==> src/rtl/regfile_wb_arbiter_pkg.sv <==
// ============================================================================
// regfile_wb_arbiter_pkg : shared defaults and issue-select encoding
// Rev 1.0
// ============================================================================
`default_nettype none

package regfile_wb_arbiter_pkg;

  localparam int DEF_DEPTH  = 4;
  localparam int DEF_DATA_W = 16;
  localparam int DEF_REG_W  = 4;

  typedef enum logic [1:0] {
    ISS_NONE = 2'd0,
    ISS_A    = 2'd1,
    ISS_B    = 2'd2
  } iss_sel_e;

endpackage

`default_nettype wire

==> src/rtl/regfile_wb_arbiter_fill_queue.sv <==
// ============================================================================
// wb_fill_queue : circular load-return FIFO with per-entry live bits, kill port
//                 and per-register pending vector
// Rev 1.0
// ============================================================================
`default_nettype none

module wb_fill_queue
  import regfile_wb_arbiter_pkg::*;
#(
  parameter int DEPTH  = DEF_DEPTH,
  parameter int DATA_W = DEF_DATA_W,
  parameter int REG_W  = DEF_REG_W
) (
  input  logic                         clk,
  input  logic                         rst,
  input  logic                         enq_i,
  input  logic                         enq_live_i,
  input  logic [REG_W-1:0]             enq_reg_i,
  input  logic [DATA_W-1:0]            enq_data_i,
  input  logic                         deq_i,
  input  logic                         kill_i,
  input  logic [REG_W-1:0]             kill_reg_i,
  output logic                         head_live_o,
  output logic [REG_W-1:0]             head_reg_o,
  output logic [DATA_W-1:0]            head_data_o,
  output logic [$clog2(DEPTH+1)-1:0]   count_o,
  output logic [(2**REG_W)-1:0]        pending_o
);

  localparam int PTR_W    = $clog2(DEPTH);
  localparam int CNT_W    = $clog2(DEPTH+1);
  localparam int NUM_REGS = 2**REG_W;

  logic [DEPTH-1:0]  live_q, live_d;
  logic [REG_W-1:0]  reg_q  [DEPTH];
  logic [DATA_W-1:0] data_q [DEPTH];
  logic [PTR_W-1:0]  head_q, tail_q;
  logic [CNT_W-1:0]  count_q;

  // Slots outside the occupied range are always dead, so pending needs no occupancy mask.
  always_comb begin
    live_d = live_q;
    if (kill_i) begin
      for (int i = 0; i < DEPTH; i++) begin
        if (reg_q[i] == kill_reg_i) live_d[i] = 1'b0;
      end
    end
    if (deq_i) live_d[head_q] = 1'b0;
    if (enq_i) live_d[tail_q] = enq_live_i;
  end

  always_ff @(posedge clk or negedge rst) begin
    if (!rst) begin
      live_q  <= '0;
      head_q  <= '0;
      tail_q  <= '0;
      count_q <= '0;
    end else begin
      live_q <= live_d;
      if (enq_i) tail_q <= tail_q + 1'b1;
      if (deq_i) head_q <= head_q + 1'b1;
      case ({enq_i, deq_i})
        2'b10:   count_q <= count_q + 1'b1;
        2'b01:   count_q <= count_q - 1'b1;
        default: count_q <= count_q;
      endcase
    end
  end

  always_ff @(posedge clk) begin
    if (enq_i) begin
      reg_q[tail_q]  <= enq_reg_i;
      data_q[tail_q] <= enq_data_i;
    end
  end

  always_comb begin
    pending_o = '0;
    for (int r = 1; r < NUM_REGS; r++) begin
      for (int i = 0; i < DEPTH; i++) begin
        if (live_q[i] && (reg_q[i] == REG_W'(r))) pending_o[r] = 1'b1;
      end
    end
  end

  assign head_live_o = live_q[head_q];
  assign head_reg_o  = reg_q[head_q];
  assign head_data_o = data_q[head_q];
  assign count_o     = count_q;

endmodule

`default_nettype wire

==> src/rtl/regfile_wb_arbiter.sv <==
// ============================================================================
// regfile_wb_arbiter : merges WB-stage writes (A, priority) and queued
//                      load returns (B) onto the single register-file write port
// Rev 1.0
// ============================================================================
`default_nettype none

module regfile_wb_arbiter
  import regfile_wb_arbiter_pkg::*;
#(
  parameter int DEPTH  = DEF_DEPTH,
  parameter int DATA_W = DEF_DATA_W,
  parameter int REG_W  = DEF_REG_W
) (
  input  logic                         clk,
  input  logic                         rst,
  input  logic                         a_we,
  input  logic [REG_W-1:0]             a_reg,
  input  logic [DATA_W-1:0]            a_data,
  input  logic                         b_valid,
  output logic                         b_ready,
  input  logic [REG_W-1:0]             b_reg,
  input  logic [DATA_W-1:0]            b_data,
  output logic                         WriteReg,
  output logic [REG_W-1:0]             DstReg,
  output logic [DATA_W-1:0]            DstData,
  output logic [(2**REG_W)-1:0]        pending,
  output logic [$clog2(DEPTH+1)-1:0]   q_count
);

  localparam int CNT_W = $clog2(DEPTH+1);

  logic              w_a_issue;
  logic              w_b_accept;
  logic              w_b_live;
  logic              w_deq;
  logic              w_head_live;
  logic [REG_W-1:0]  w_head_reg;
  logic [DATA_W-1:0] w_head_data;
  iss_sel_e          sel_d;

  logic              WriteReg_q;
  logic [REG_W-1:0]  DstReg_q, DstReg_d;
  logic [DATA_W-1:0] DstData_q, DstData_d;

  assign b_ready    = (q_count < CNT_W'(DEPTH));
  assign w_a_issue  = a_we && (a_reg != '0);
  assign w_b_accept = b_valid && b_ready;
  // A in the same cycle is younger, so a matching B arrives already superseded.
  assign w_b_live   = (b_reg != '0) && !(a_we && (a_reg == b_reg));
  assign w_deq      = !w_a_issue && (q_count != '0);

  wb_fill_queue #(
    .DEPTH  (DEPTH),
    .DATA_W (DATA_W),
    .REG_W  (REG_W)
  ) u_queue (
    .clk         (clk),
    .rst         (rst),
    .enq_i       (w_b_accept),
    .enq_live_i  (w_b_live),
    .enq_reg_i   (b_reg),
    .enq_data_i  (b_data),
    .deq_i       (w_deq),
    .kill_i      (a_we),
    .kill_reg_i  (a_reg),
    .head_live_o (w_head_live),
    .head_reg_o  (w_head_reg),
    .head_data_o (w_head_data),
    .count_o     (q_count),
    .pending_o   (pending)
  );

  always_comb begin
    sel_d     = ISS_NONE;
    DstReg_d  = DstReg_q;
    DstData_d = DstData_q;
    if (w_a_issue) begin
      sel_d     = ISS_A;
      DstReg_d  = a_reg;
      DstData_d = a_data;
    end else if (w_deq && w_head_live) begin
      sel_d     = ISS_B;
      DstReg_d  = w_head_reg;
      DstData_d = w_head_data;
    end
  end

  always_ff @(posedge clk or negedge rst) begin
    if (!rst) begin
      WriteReg_q <= 1'b0;
      DstReg_q   <= '0;
      DstData_q  <= '0;
    end else begin
      WriteReg_q <= (sel_d != ISS_NONE);
      DstReg_q   <= DstReg_d;
      DstData_q  <= DstData_d;
    end
  end

  assign WriteReg = WriteReg_q;
  assign DstReg   = DstReg_q;
  assign DstData  = DstData_q;

endmodule

`default_nettype wire
==> config.mk <==
export PLATFORM = asap7
export DESIGN_NAME = regfile_wb_arbiter
export DESIGN_NICKNAME = d
export VERILOG_FILES = /design/src/rtl/regfile_wb_arbiter_pkg.sv /design/src/rtl/regfile_wb_arbiter_fill_queue.sv /design/src/rtl/regfile_wb_arbiter.sv
export SDC_FILE = /design/constraint.sdc
export NUM_CORES = 1
export LEC_CHECK = 0
export BUFFER_PORTS_ARGS = -buffer_cell BUFx2_ASAP7_75t_R
export CORE_UTILIZATION = 50
export CORNER = TC
export DETAILED_ROUTE_END_ITERATION = 7
export HOLD_SLACK_MARGIN = 3.0
export PLACE_DENSITY = 0.84
export SLEW_MARGIN = 10
export SYNTH_ARGS = -nofsm -noshare
export SYNTH_HDL_FRONTEND = slang
export SYNTH_HIERARCHICAL = 1
export SYNTH_MINIMUM_KEEP_SIZE = 0
export SYNTH_SLANG_ARGS = --single-unit
==> constraint.sdc <==
# times in ps, capacitances in fF
create_clock -name clk -period 295 [get_ports clk]
set_input_delay 14.75 -clock clk [delete_from_list [all_inputs] [get_ports clk]]
set_output_delay 14.75 -clock clk [all_outputs]
set_load 2 [all_outputs]
==> out/results.ini, run 1 <==
[clocking]
cts_tree=built
cts_made_buffers=9
root_buffer=BUFx4
cts_buffer_depth=2
path_clk_slew_ps=32
clock_sinks=112
clkLatencyLatePin_ps=67
cts_htree_levels=3

[final_layout]
layout.cells.non_filler=1036
syn_to_final_growth_pct=24.1
nFillCells=842
final_nets=978
layout.area.seq_sq_um=35.5
drive_above_1_share_pct=45.7
n_antenna_cell=0
multi_input_area_sq_um=46.3

[critical_path]
cp.arrival_ps=279
cp_max_fo=3
r2r_start=u_queue/head_q[1]
cp-end-kind=primary output
critPathBufInv=2
slowest_delay_ps=75
required_ps=280
crit_type=reg -> out
critPathLaunchType=flop
cp_cell_sequence=OR3x1, OA33x2, INVx1, AO221x1, BUFx3
critPathLaunch=u_queue/live_q[1]
critPathTopFamily=flip-flops
slowest_stage=DFFASRHQNx1

[synthesis]
ys_ff_latch=112
netlist_area_sq_um=89.0
synthCells=692
yosys_warnings=33
ys_seq_area_share_pct=39.8
synth.distinct_cells=34
avgSynthCellArea_sq_um=0.129

[power]
ir_drop_mv=6.64
power_density_nw_per_um2=25000
power_leakage_nw=88.8

[timing]
finalWorstSetupSlack_ps=0.988
tightest_slew_ps=144
rsz0062_at_grt=yes
fin_crit_ps=294
fin_crit_sh_pct=99.7
report.final.slew_viol_count=0
skew_ps=4.54
relSlewSlack_pct=55.0
finalHoldViolCount=0
max_freq_mhz=3400
final-setup-viol-count=0

[grt]
grt_pass1_wl_um=3130
grt_overflow=0
grt_usage_pct=10.4
grt_max_degree=35
grt_pass1_vias=6383

[detailed_routing]
route.detailed.drc=0
dr.pass1.iters=4
dr_wl_m4_um=269
antenna_left=0
wirelength_um=2020
drt-m2-wl_um=769
wl_m3_um=918
wire_per_inst_um=1.95
via_per_inst=7.02
drt_iter0_drc=244
num_vias=7273

[min_path]
min_from=b_reg[2]
min_path_type=in -> reg

[flow_run]
drv_cap=0

[floorplan]
start_util_pct=50.7
core_sq_um=176
dieHeight_um=15.3
die_x_um=15.3
die-area_sq_um=235
io_pins=85
rows=49

[placement]
dp_cells=882
dp_worst_setup_slack_ps=11.8
gp_congestion=0.632
port_buffers=83
hpwl_um=1370

[status]
status=finished, final reports clean

[through the flow]
step           setup TNS, ps  cell area, sq um  utilization (%)  hold slack, ps  power (mW)
6_report                   0               110             62.9            9.92        2.77
2_1_floorplan              0              90.4                -           -6.41        2.21
4_1_cts                    0               109             62.3            3.16        2.72
5_1_grt                -38.9               110             62.9            6.69        2.85
3_3_place_gp               0              97.3             55.4            41.3        2.39
3_5_place_dp               0              97.3             55.4            41.4        2.40
[flip-flops by register name, indices dropped and copies added (netlist names)]
register         flops
DstReg               4
u_queue/count_o      3
u_queue/data_q      64
DstData             16
u_queue/reg_q       16
u_queue/live_q       4
u_queue/tail_q       2
u_queue/head_q       2
WriteReg             1
[cell usage in the layout, fill, tap and decap left out, types with 9 or more instances in the layout]
cell type,instances
BUFx2,202
OA211x2,27
DFFASRHQNx1,32
AND2x2,61
OR2x2,17
OR3x1,10
AO32x1,13
OAI21x1,21
NAND2x1,33
XNOR2x2,11
AND3x1,14
AO221x1,16
BUFx3,33
TIEHIx1,32
OA22x2,15
DFFHQNx1,77
NOR2x1,54
INVx2,12
AO21x1,127
BUFx4,10
INVx1,64
XOR2x2,9
[synth_stat cells]
master       count  area (sq um)
AO32x1          13          1.52
DFFHQNx1        80          23.3
AOI22x1          5         0.729
XNOR2x1          1         0.175
OA211x2         27          3.15
OA22x2          15          2.19
AND3x1          20          1.75
XOR2x2           9          1.44
OA21x2           4         0.408
XNOR2x2         11          1.76
AO221x1         16          2.33
BUFx6f           8          1.17
OA33x2           2         0.292
NAND2x1         33          2.89
BUFx4f           2         0.233
AND4x1           2         0.204
OR3x1           11         0.962
OR5x1            2         0.233
BUFx12f          1         0.262
TIEHIx1          2        0.0875
BUFx3           10         0.875
AND2x2          62          5.42
BUFx2           20          1.46
INVx2            3         0.175
AO21x1         128          11.2
INVx1           73          3.19
TIELOx1          1        0.0437
OAI21x1         21          2.45
OR2x2           17          1.49
OR4x1            4         0.408
DFFASRHQNx1     32          12.1
NOR2x1          55          4.81
AND2x4           1         0.146
AOI21x1          1         0.117
[final timing paths]
| check | endpoint | cells past startpoint | slack (ps) |
|---|---|---|---|
| max | pending[7] | 5 | 1 |
| min | u_queue/reg_q[1][2] | 4 | 10 |
| max reg2reg | DstReg[2] | 7 | 9 |
| min reg2reg | DstReg[3] | 1 | 56 |
| max in group asynchronous | u_queue/live_q[3] | 4 | 246 |
| min in group asynchronous | DstData[6] | 4 | 12 |
[worst reg2reg max path, stage by stage, from the launching register on]
cell,delay (ps)
DFFASRHQNx1,87
BUFx3,62
NAND2x1,25
OA211x2,29
AO21x1,19
OAI21x1,12
AOI22x1,16
BUFx2,21
[where the power goes]
part	total [mW]	leakage, nW	switching, mW	internal [mW]
combinational	1.48	62.3	0.693	0.790
clock	0.253	2.30	0.154	0.0983
sequential	1.03	24.3	0.186	0.845
total	2.77	88.8	1.03	1.73
[kinds of logic (layout without fill, tap and decap cells)]
family | Yosys count | after routing | synth area share (%)
DFF | 112 | 112 | 39.8
buffers and inverters | 117 | 333 | 8.27
and+or+nand+nor | 207 | 207 | 20.6
other | 3 | 33 | 0.147
xor gates and xnor gates | 21 | 21 | 3.80
AOI/OAI and AO/OA | 232 | 232 | 27.4
[layer usage]
layer  up-vias  track usage [%]  share of wire, %
M1        2799                -                 -
M2        3820             26.0                38
M3         592             19.5                46
M7           -                0                 0
M6           0                0                 0
M5           0             2.89               3.0
M4          62             2.59                13
[final cells by class]
cell class / instances / area share, %
inverter: 76 / 3.17
timing repair buffer: 242 / 16.9
clock buffer: 12 / 1.31
tap: 98 / 2.59
sequential: 112 / 32.1
multi-input combinational: 460 / 41.9
clock inverter: 3 / 0.713
tie: 33 / 1.31
[what timing repair did]
| action | 4_1_cts | 5_1_grt |
|---|---|---|
| setup endpoints to repair | 12 | 47 |
| setup buffers | 12 | 4 |
| hold buffers | 121 | 1 |
| cloned | 0 | 1 |
| gates resized for setup | 5 | 24 |
| pin swaps | 0 | 3 |
| endpoints found under the hold margin | 133 | 1 |
Note: power is estimated with default switching activity, not from simulation.
==> inputs of run 2 (changes only) <==
--- a/config.mk
+++ b/config.mk
@@ -14,6 +14,4 @@
 export SLEW_MARGIN = 10
 export SYNTH_ARGS = -nofsm -noshare
 export SYNTH_HDL_FRONTEND = slang
-export SYNTH_HIERARCHICAL = 1
-export SYNTH_MINIMUM_KEEP_SIZE = 0
 export SYNTH_SLANG_ARGS = --single-unit
==> run 2 against run 1 <==
Final area is 1.5% higher; worst hold slack worse by 6.4 ps; largest power group unchanged; largest cell class unchanged; sequential share of layout area is 0.39 points lower; flip-flop and latch count stayed put; critical endpoint unchanged; clock power is 13% higher; highest routed layer unchanged; non-clock buffer count is 21 higher.
==> out/results.ini, run 2 <==
[floorplan]
core_sq_um=176
io_pins=85
start_util_pct=50.8
dieHeight_um=15.4
die-area_sq_um=237
die_x_um=15.4
rows=49

[grt]
grt_overflow=0
grt_pass1_wl_um=3180
grt_pass1_vias=6643
grt_max_degree=45
grt_usage_pct=10.0

[final_layout]
n_antenna_cell=0
nFillCells=838
largest_register_ff_count=64
final_common_cell=BUFx2
top_register=u_queue.data_q
final_nets=990
drive_above_1_share_pct=42.7
utilization_pct=63.5
final_cell_mix=BUFx2 (210), INVx1 (76), NOR2x1 (71), DFFHQNx1 (71), AO21x1 (68)
syn_to_final_growth_pct=25.0

[clocking]
clkLatencyLatePin_ps=69
cts_buffer_depth=2
cts_htree_levels=3
root_buffer=BUFx4
cts_made_buffers=9
path_clk_slew_ps=34
clock_sinks=112
cts_tree=built

[timing]
relSlewSlack_pct=54.7
finalSetupTns_ps=0
finalHoldViolCount=0
final-setup-viol-count=0
skew_ps=5.72
max_freq_mhz=3420
fin_hold_ws_ps=3.47
fin_crit_ps=293
tightest_slew_ps=145
report.final.slew_viol_count=0
rsz0062_at_grt=yes
finalWorstSetupSlack_ps=2.21
fin_crit_sh_pct=99.3

[placement]
dp_worst_setup_slack_ps=20.0
port_buffers=83
gp_congestion=0.574
hpwl_um=1290

[synthesis]
synth.distinct_cells=36
ys_seq_area_share_pct=39.5
ys_ff_latch=112
yosysTopAreaCellShare_pct=26.0
synth.most_common_cell=INVx1
synthCells=696
avgSynthCellArea_sq_um=0.129
yosys_warnings=1
synth_commonest_cells=INVx1 (81), DFFHQNx1 (80), NOR2x1 (71), AO21x1 (68), NAND2x1 (63)
ys_top_cells_by_area=DFFHQNx1 (26%), DFFASRHQNx1 (14%), NOR2x1 (6.9%)
synth_top_flop_cell=DFFHQNx1
netlist_area_sq_um=89.7
ys_async_sr_fraction_pct=28.6
yosysTopAreaCell=DFFHQNx1

[critical_path]
cp-end-kind=primary output
critPathLaunchType=flop
cp.arrival_ps=278
cp_max_fo=5
crit_type=reg -> out
required_ps=280

[detailed_routing]
route.detailed.drc=0
drt_iter0_drc=212
via_per_inst=7.05
antenna_left=0
wire_per_inst_um=1.92
dr.pass1.iters=4
num_vias=7396
wirelength_um=2010

[min_path]
min_path_type=in -> reg

[status]
status=finished, final reports clean

[power]
power_density_nw_per_um2=26600
power_mw=2.98
combPwrFrac_pct=54.9
p_sw_share_pct=37.8
power_leakage_nw=86.7
seq_power_share_pct=35.5
p_switching_mw=1.13
ir_drop_mv=7.69
p_clk_share_pct=9.6
p_int_mw=1.86

[flow_run]
drv_cap=0

-- run 2: cell count changes after synthesis, sizes merged, moves of 19 or more --
cell and delta:
OA21 +19, AND2 -53, AO21 -59, OR3 +31
NAND2 +30
-- run 2: timing repair --
| action | CTS | global route |
|---|---|---|
| setup buffers | 12 | 19 |
| hold buffers | 123 | 3 |
| endpoints found under the setup margin | 15 | 15 |
| gates resized for setup | 13 | 10 |
| endpoints found under the hold margin | 136 | 7 |
-- run 2: layout make-up --
class | instances | area, sq um | area share (%)
Tap cell | 98 | 2.86 | 2.55
Clock buffer | 15 | 2.06 | 1.83
Inverter | 81 | 3.62 | 3.22
Tie cell | 33 | 1.44 | 1.29
Sequential cell | 112 | 35.6 | 31.7
Clock inverter | 1 | 0.350 | 0.312
Timing Repair Buffer | 263 | 20.4 | 18.2
Multi-Input combinational cell | 446 | 45.8 | 40.8
-- run 2: power by group through the flow --
stage	clock, mW	sequential [mW]	combinational [mW]
after floorplan	0	1.03	1.27
after global placement	0	1.09	1.39
after detailed placement	0	1.09	1.40
after CTS	0.285	1.06	1.55
after global routing	0.297	1.07	1.71
final	0.286	1.06	1.64
-- run 2: logic make-up (layout without fill, tap and decap cells) --
family | after synthesis | in the layout | share of synthesized area [%]
simple gates | 216 | 216 | 21.5
buf+inv | 136 | 360 | 9.45
xor+xnor | 21 | 21 | 3.76
other cells | 2 | 33 | 0.0976
compound gates | 209 | 209 | 25.6
flops | 112 | 112 | 39.5
-- run 2: path summary, 6_finish.rpt --
| path | startpoint | end | slack (ps) | cells after the start |
|---|---|---|---|---|
| worst min register to register | u_queue.data_q[3][1] | u_queue.data_q[3][1] | 65 | 2 |
| max in group asynchronous | rst | DstReg[1] | 244 | 4 |
| min in group asynchronous | rst | DstData[6] | 13 | 4 |
| worst max-delay path | u_queue.reg_q[0][0] | pending[7] | 2 | 5 |
| worst max register to register | u_queue.head_q[0] | DstData[4] | 5 | 7 |
| worst min-delay path | b_data[12] | u_queue.data_q[2][12] | 3 | 4 |
-- run 2: through the flow --
step | instances | cell area [sq um]
final | 1049 | 112
after global routing | 1049 | 112
after CTS | 1027 | 110
after detailed placement | 876 | 97.5
after global placement | 876 | 97.5
after floorplan | 727 | 91.0
-- run 2: worst max-delay path: stages, from the launching register on --
cell,delay (ps)
DFFHQNx1,74
INVx2,18
AND3x1,28
AO32x1,34
AO221x1,32
BUFx2,24
-- run 2: layer usage --
layer / routed length, um / GRT usage (%) / vias to the layer above / share of wire (%)
M7: 0 / 0 / - / 0
M2: 713 / 24.2 / 3893 / 35
M1: - / - / 2842 / -
M4: 275 / 2.30 / 80 / 14
M5: 60 / 2.68 / 0 / 3.0
M3: 960 / 19.7 / 581 / 48
M6: 0 / 0 / 0 / 0
==> inputs of run 3 (changes only) <==
--- a/config.mk
+++ b/config.mk
@@ -6,6 +6,7 @@
 export NUM_CORES = 1
 export LEC_CHECK = 0
 export BUFFER_PORTS_ARGS = -buffer_cell BUFx2_ASAP7_75t_R
+export CORE_ASPECT_RATIO = 0.75
 export CORE_UTILIZATION = 50
 export CORNER = TC
 export DETAILED_ROUTE_END_ITERATION = 7
==> run 3 against run 2 <==
The flow now finishes with violations (setup timing); worst hold slack gained 5.6 ps; setup slack got worse by 4.1 ps; core utilization up 1.8 points; critical path depth is the same.
==> out/results.ini, run 3 (same netlist as run 2, synthesis figures left out) <==
[status]
status=finished, violations left
failed_checks=setup timing

[critical_path]
cp_cell_sequence=BUFx3, AND3x4, AO32x1, AO221x1, BUFx3
critPathLaunch=u_queue.reg_q[2][0]
slowest_delay_ps=69
crit_type=reg -> out
critPathLaunchType=flop
slowest_stage=DFFHQNx1
cp_common_cell=BUFx3
cp-end-kind=primary output
cp.arrival_ps=282
required_ps=280
r2r_start=u_queue.head_q[0]
cp_max_fo=4

[timing]
tightest_slew_ps=145
finalWorstSetupSlack_ps=-1.86
finalHoldViolCount=0
skew_ps=7.61
fin_crit_sh_pct=101
report.final.slew_viol_count=0
max_freq_mhz=3370
relSlewSlack_pct=54.7
fin_hold_ws_ps=9.03
rsz0062_at_grt=yes
final-setup-viol-count=3
fin_crit_ps=297

[clocking]
cts_tree=built
clkLatencyLatePin_ps=73
cts_made_buffers=9
path_clk_slew_ps=40
cts_htree_levels=3
clock_sinks=112
root_buffer=BUFx4
cts_buffer_depth=2

[final_layout]
largest_register_ff_count=64
n_antenna_cell=0
final_common_cell=BUFx2
layout.cells.non_filler=1050
nFillCells=775
utilization_pct=65.4
drive_above_1_share_pct=44.4
final_cell_mix=BUFx2 (218), DFFHQNx1 (75), INVx1 (70), NOR2x1 (69), AO21x1 (68)
multi_input_area_sq_um=46.2
syn_to_final_growth_pct=27.2
final_nets=1005
layout.area.seq_sq_um=35.5
top_register=u_queue.data_q

[detailed_routing]
drt_iter0_drc=199
wire_per_inst_um=1.98
num_vias=7575
via_per_inst=7.21
route.detailed.drc=0
antenna_left=0
dr.pass1.iters=4
wirelength_um=2070

[floorplan]
die-area_sq_um=237
core_sq_um=175
start_util_pct=51.4
die_x_um=17.5
rows=42
dieHeight_um=13.6
io_pins=85

[placement]
hpwl_um=1320
port_buffers=83
dp_cells=864
gp_congestion=0.622

[min_path]
min_path_type=in -> async

[grt]
grt_pass1_vias=6518
grt_pass1_wl_um=3180
grt_usage_pct=10.4
grt_overflow=0
grt_max_degree=67

[power]
power_leakage_nw=88.5
ir_drop_mv=11.6
power_density_nw_per_um2=26700

[flow_run]
drv_cap=0

run 3: changes by cell type in the layout (fill, tap and decap cells not counted), moves of 4 or more:
cell / change
BUFx2: +8
BUFx3: +8
INVx1: -6
INVx2: +6
BUFx6f: -5
AND3x1: -4
DFFHQNx1: +4
DFFHQNx2: -4
run 3: worst max-delay path, delay by kind of cell, from the launching register on:
kind | cells | cell delay (ps)
DFF | 1 | 69
AOI/OAI and AO/OA | 2 | 61
buffers and inverters | 2 | 51
and+or+nand+nor | 1 | 27
run 3: stage by stage:
| step | power (mW) | setup TNS, ps | setup slack, ps | cell area, sq um |
|---|---|---|---|---|
| after detailed placement | 2.51 | 0 | 25.0 | 97.1 |
| after CTS | 2.92 | 0 | 0.0460 | 111 |
| after global routing | 3.14 | -47.6 | -7.63 | 114 |
| after floorplan | 2.30 | 0 | 25.3 | 91.0 |
| after global placement | 2.49 | 0 | 29.3 | 97.1 |
| final | 3.05 | -2.54 | -1.86 | 114 |
run 3: area by class of cell:
| class | instances | area share (%) |
|---|---|---|
| tie | 33 | 1.27 |
| clock buffer | 10 | 1.19 |
| multi-input combinational | 446 | 40.5 |
| tap | 84 | 2.15 |
| timing repair buffer | 278 | 19.0 |
| clock inverter | 6 | 1.58 |
| inverter | 81 | 3.25 |
| sequential | 112 | 31.1 |
run 3: routing by layer:
metal  track usage, %  part of all wire [%]  vias to the layer above  wire length [um]
M7                  0                     0                        -                 0
M6                  0                     0                        0                 0
M5               2.30                   2.5                        2                52
M4               3.73                    17                       68               353
M3               18.2                    43                      708               902
M2               26.7                    37                     3925               765
M1                  -                     -                     2872                 -
run 3: timing repair:
item	4_1_cts	5_1_grt
setup buffers	12	21
gates resized for setup	11	26
pin swaps	0	2
hold buffers	133	4
hold endpoints to repair	137	10
setup endpoints to repair	15	29
run 3: power by group:
| group | switching, mW | internal, mW |
|---|---|---|
| Clock | 0.179 | 0.109 |
| Combinational | 0.790 | 0.909 |
| Sequential | 0.208 | 0.850 |
| Total | 1.18 | 1.87 |
run 3: worst paths after layout:
| path | to | slack, ps | depth (start not counted) |
|---|---|---|---|
| max | pending[12] | -2 | 5 |
| min | DstData[9] | 9 | 4 |
| max reg2reg | DstData[11] | 5 | 7 |
| min reg2reg | u_queue.data_q[3][4] | 64 | 2 |
| max in group asynchronous | DstData[1] | 249 | 4 |
| min in group clk | DstData[5] | 10 | 6 |
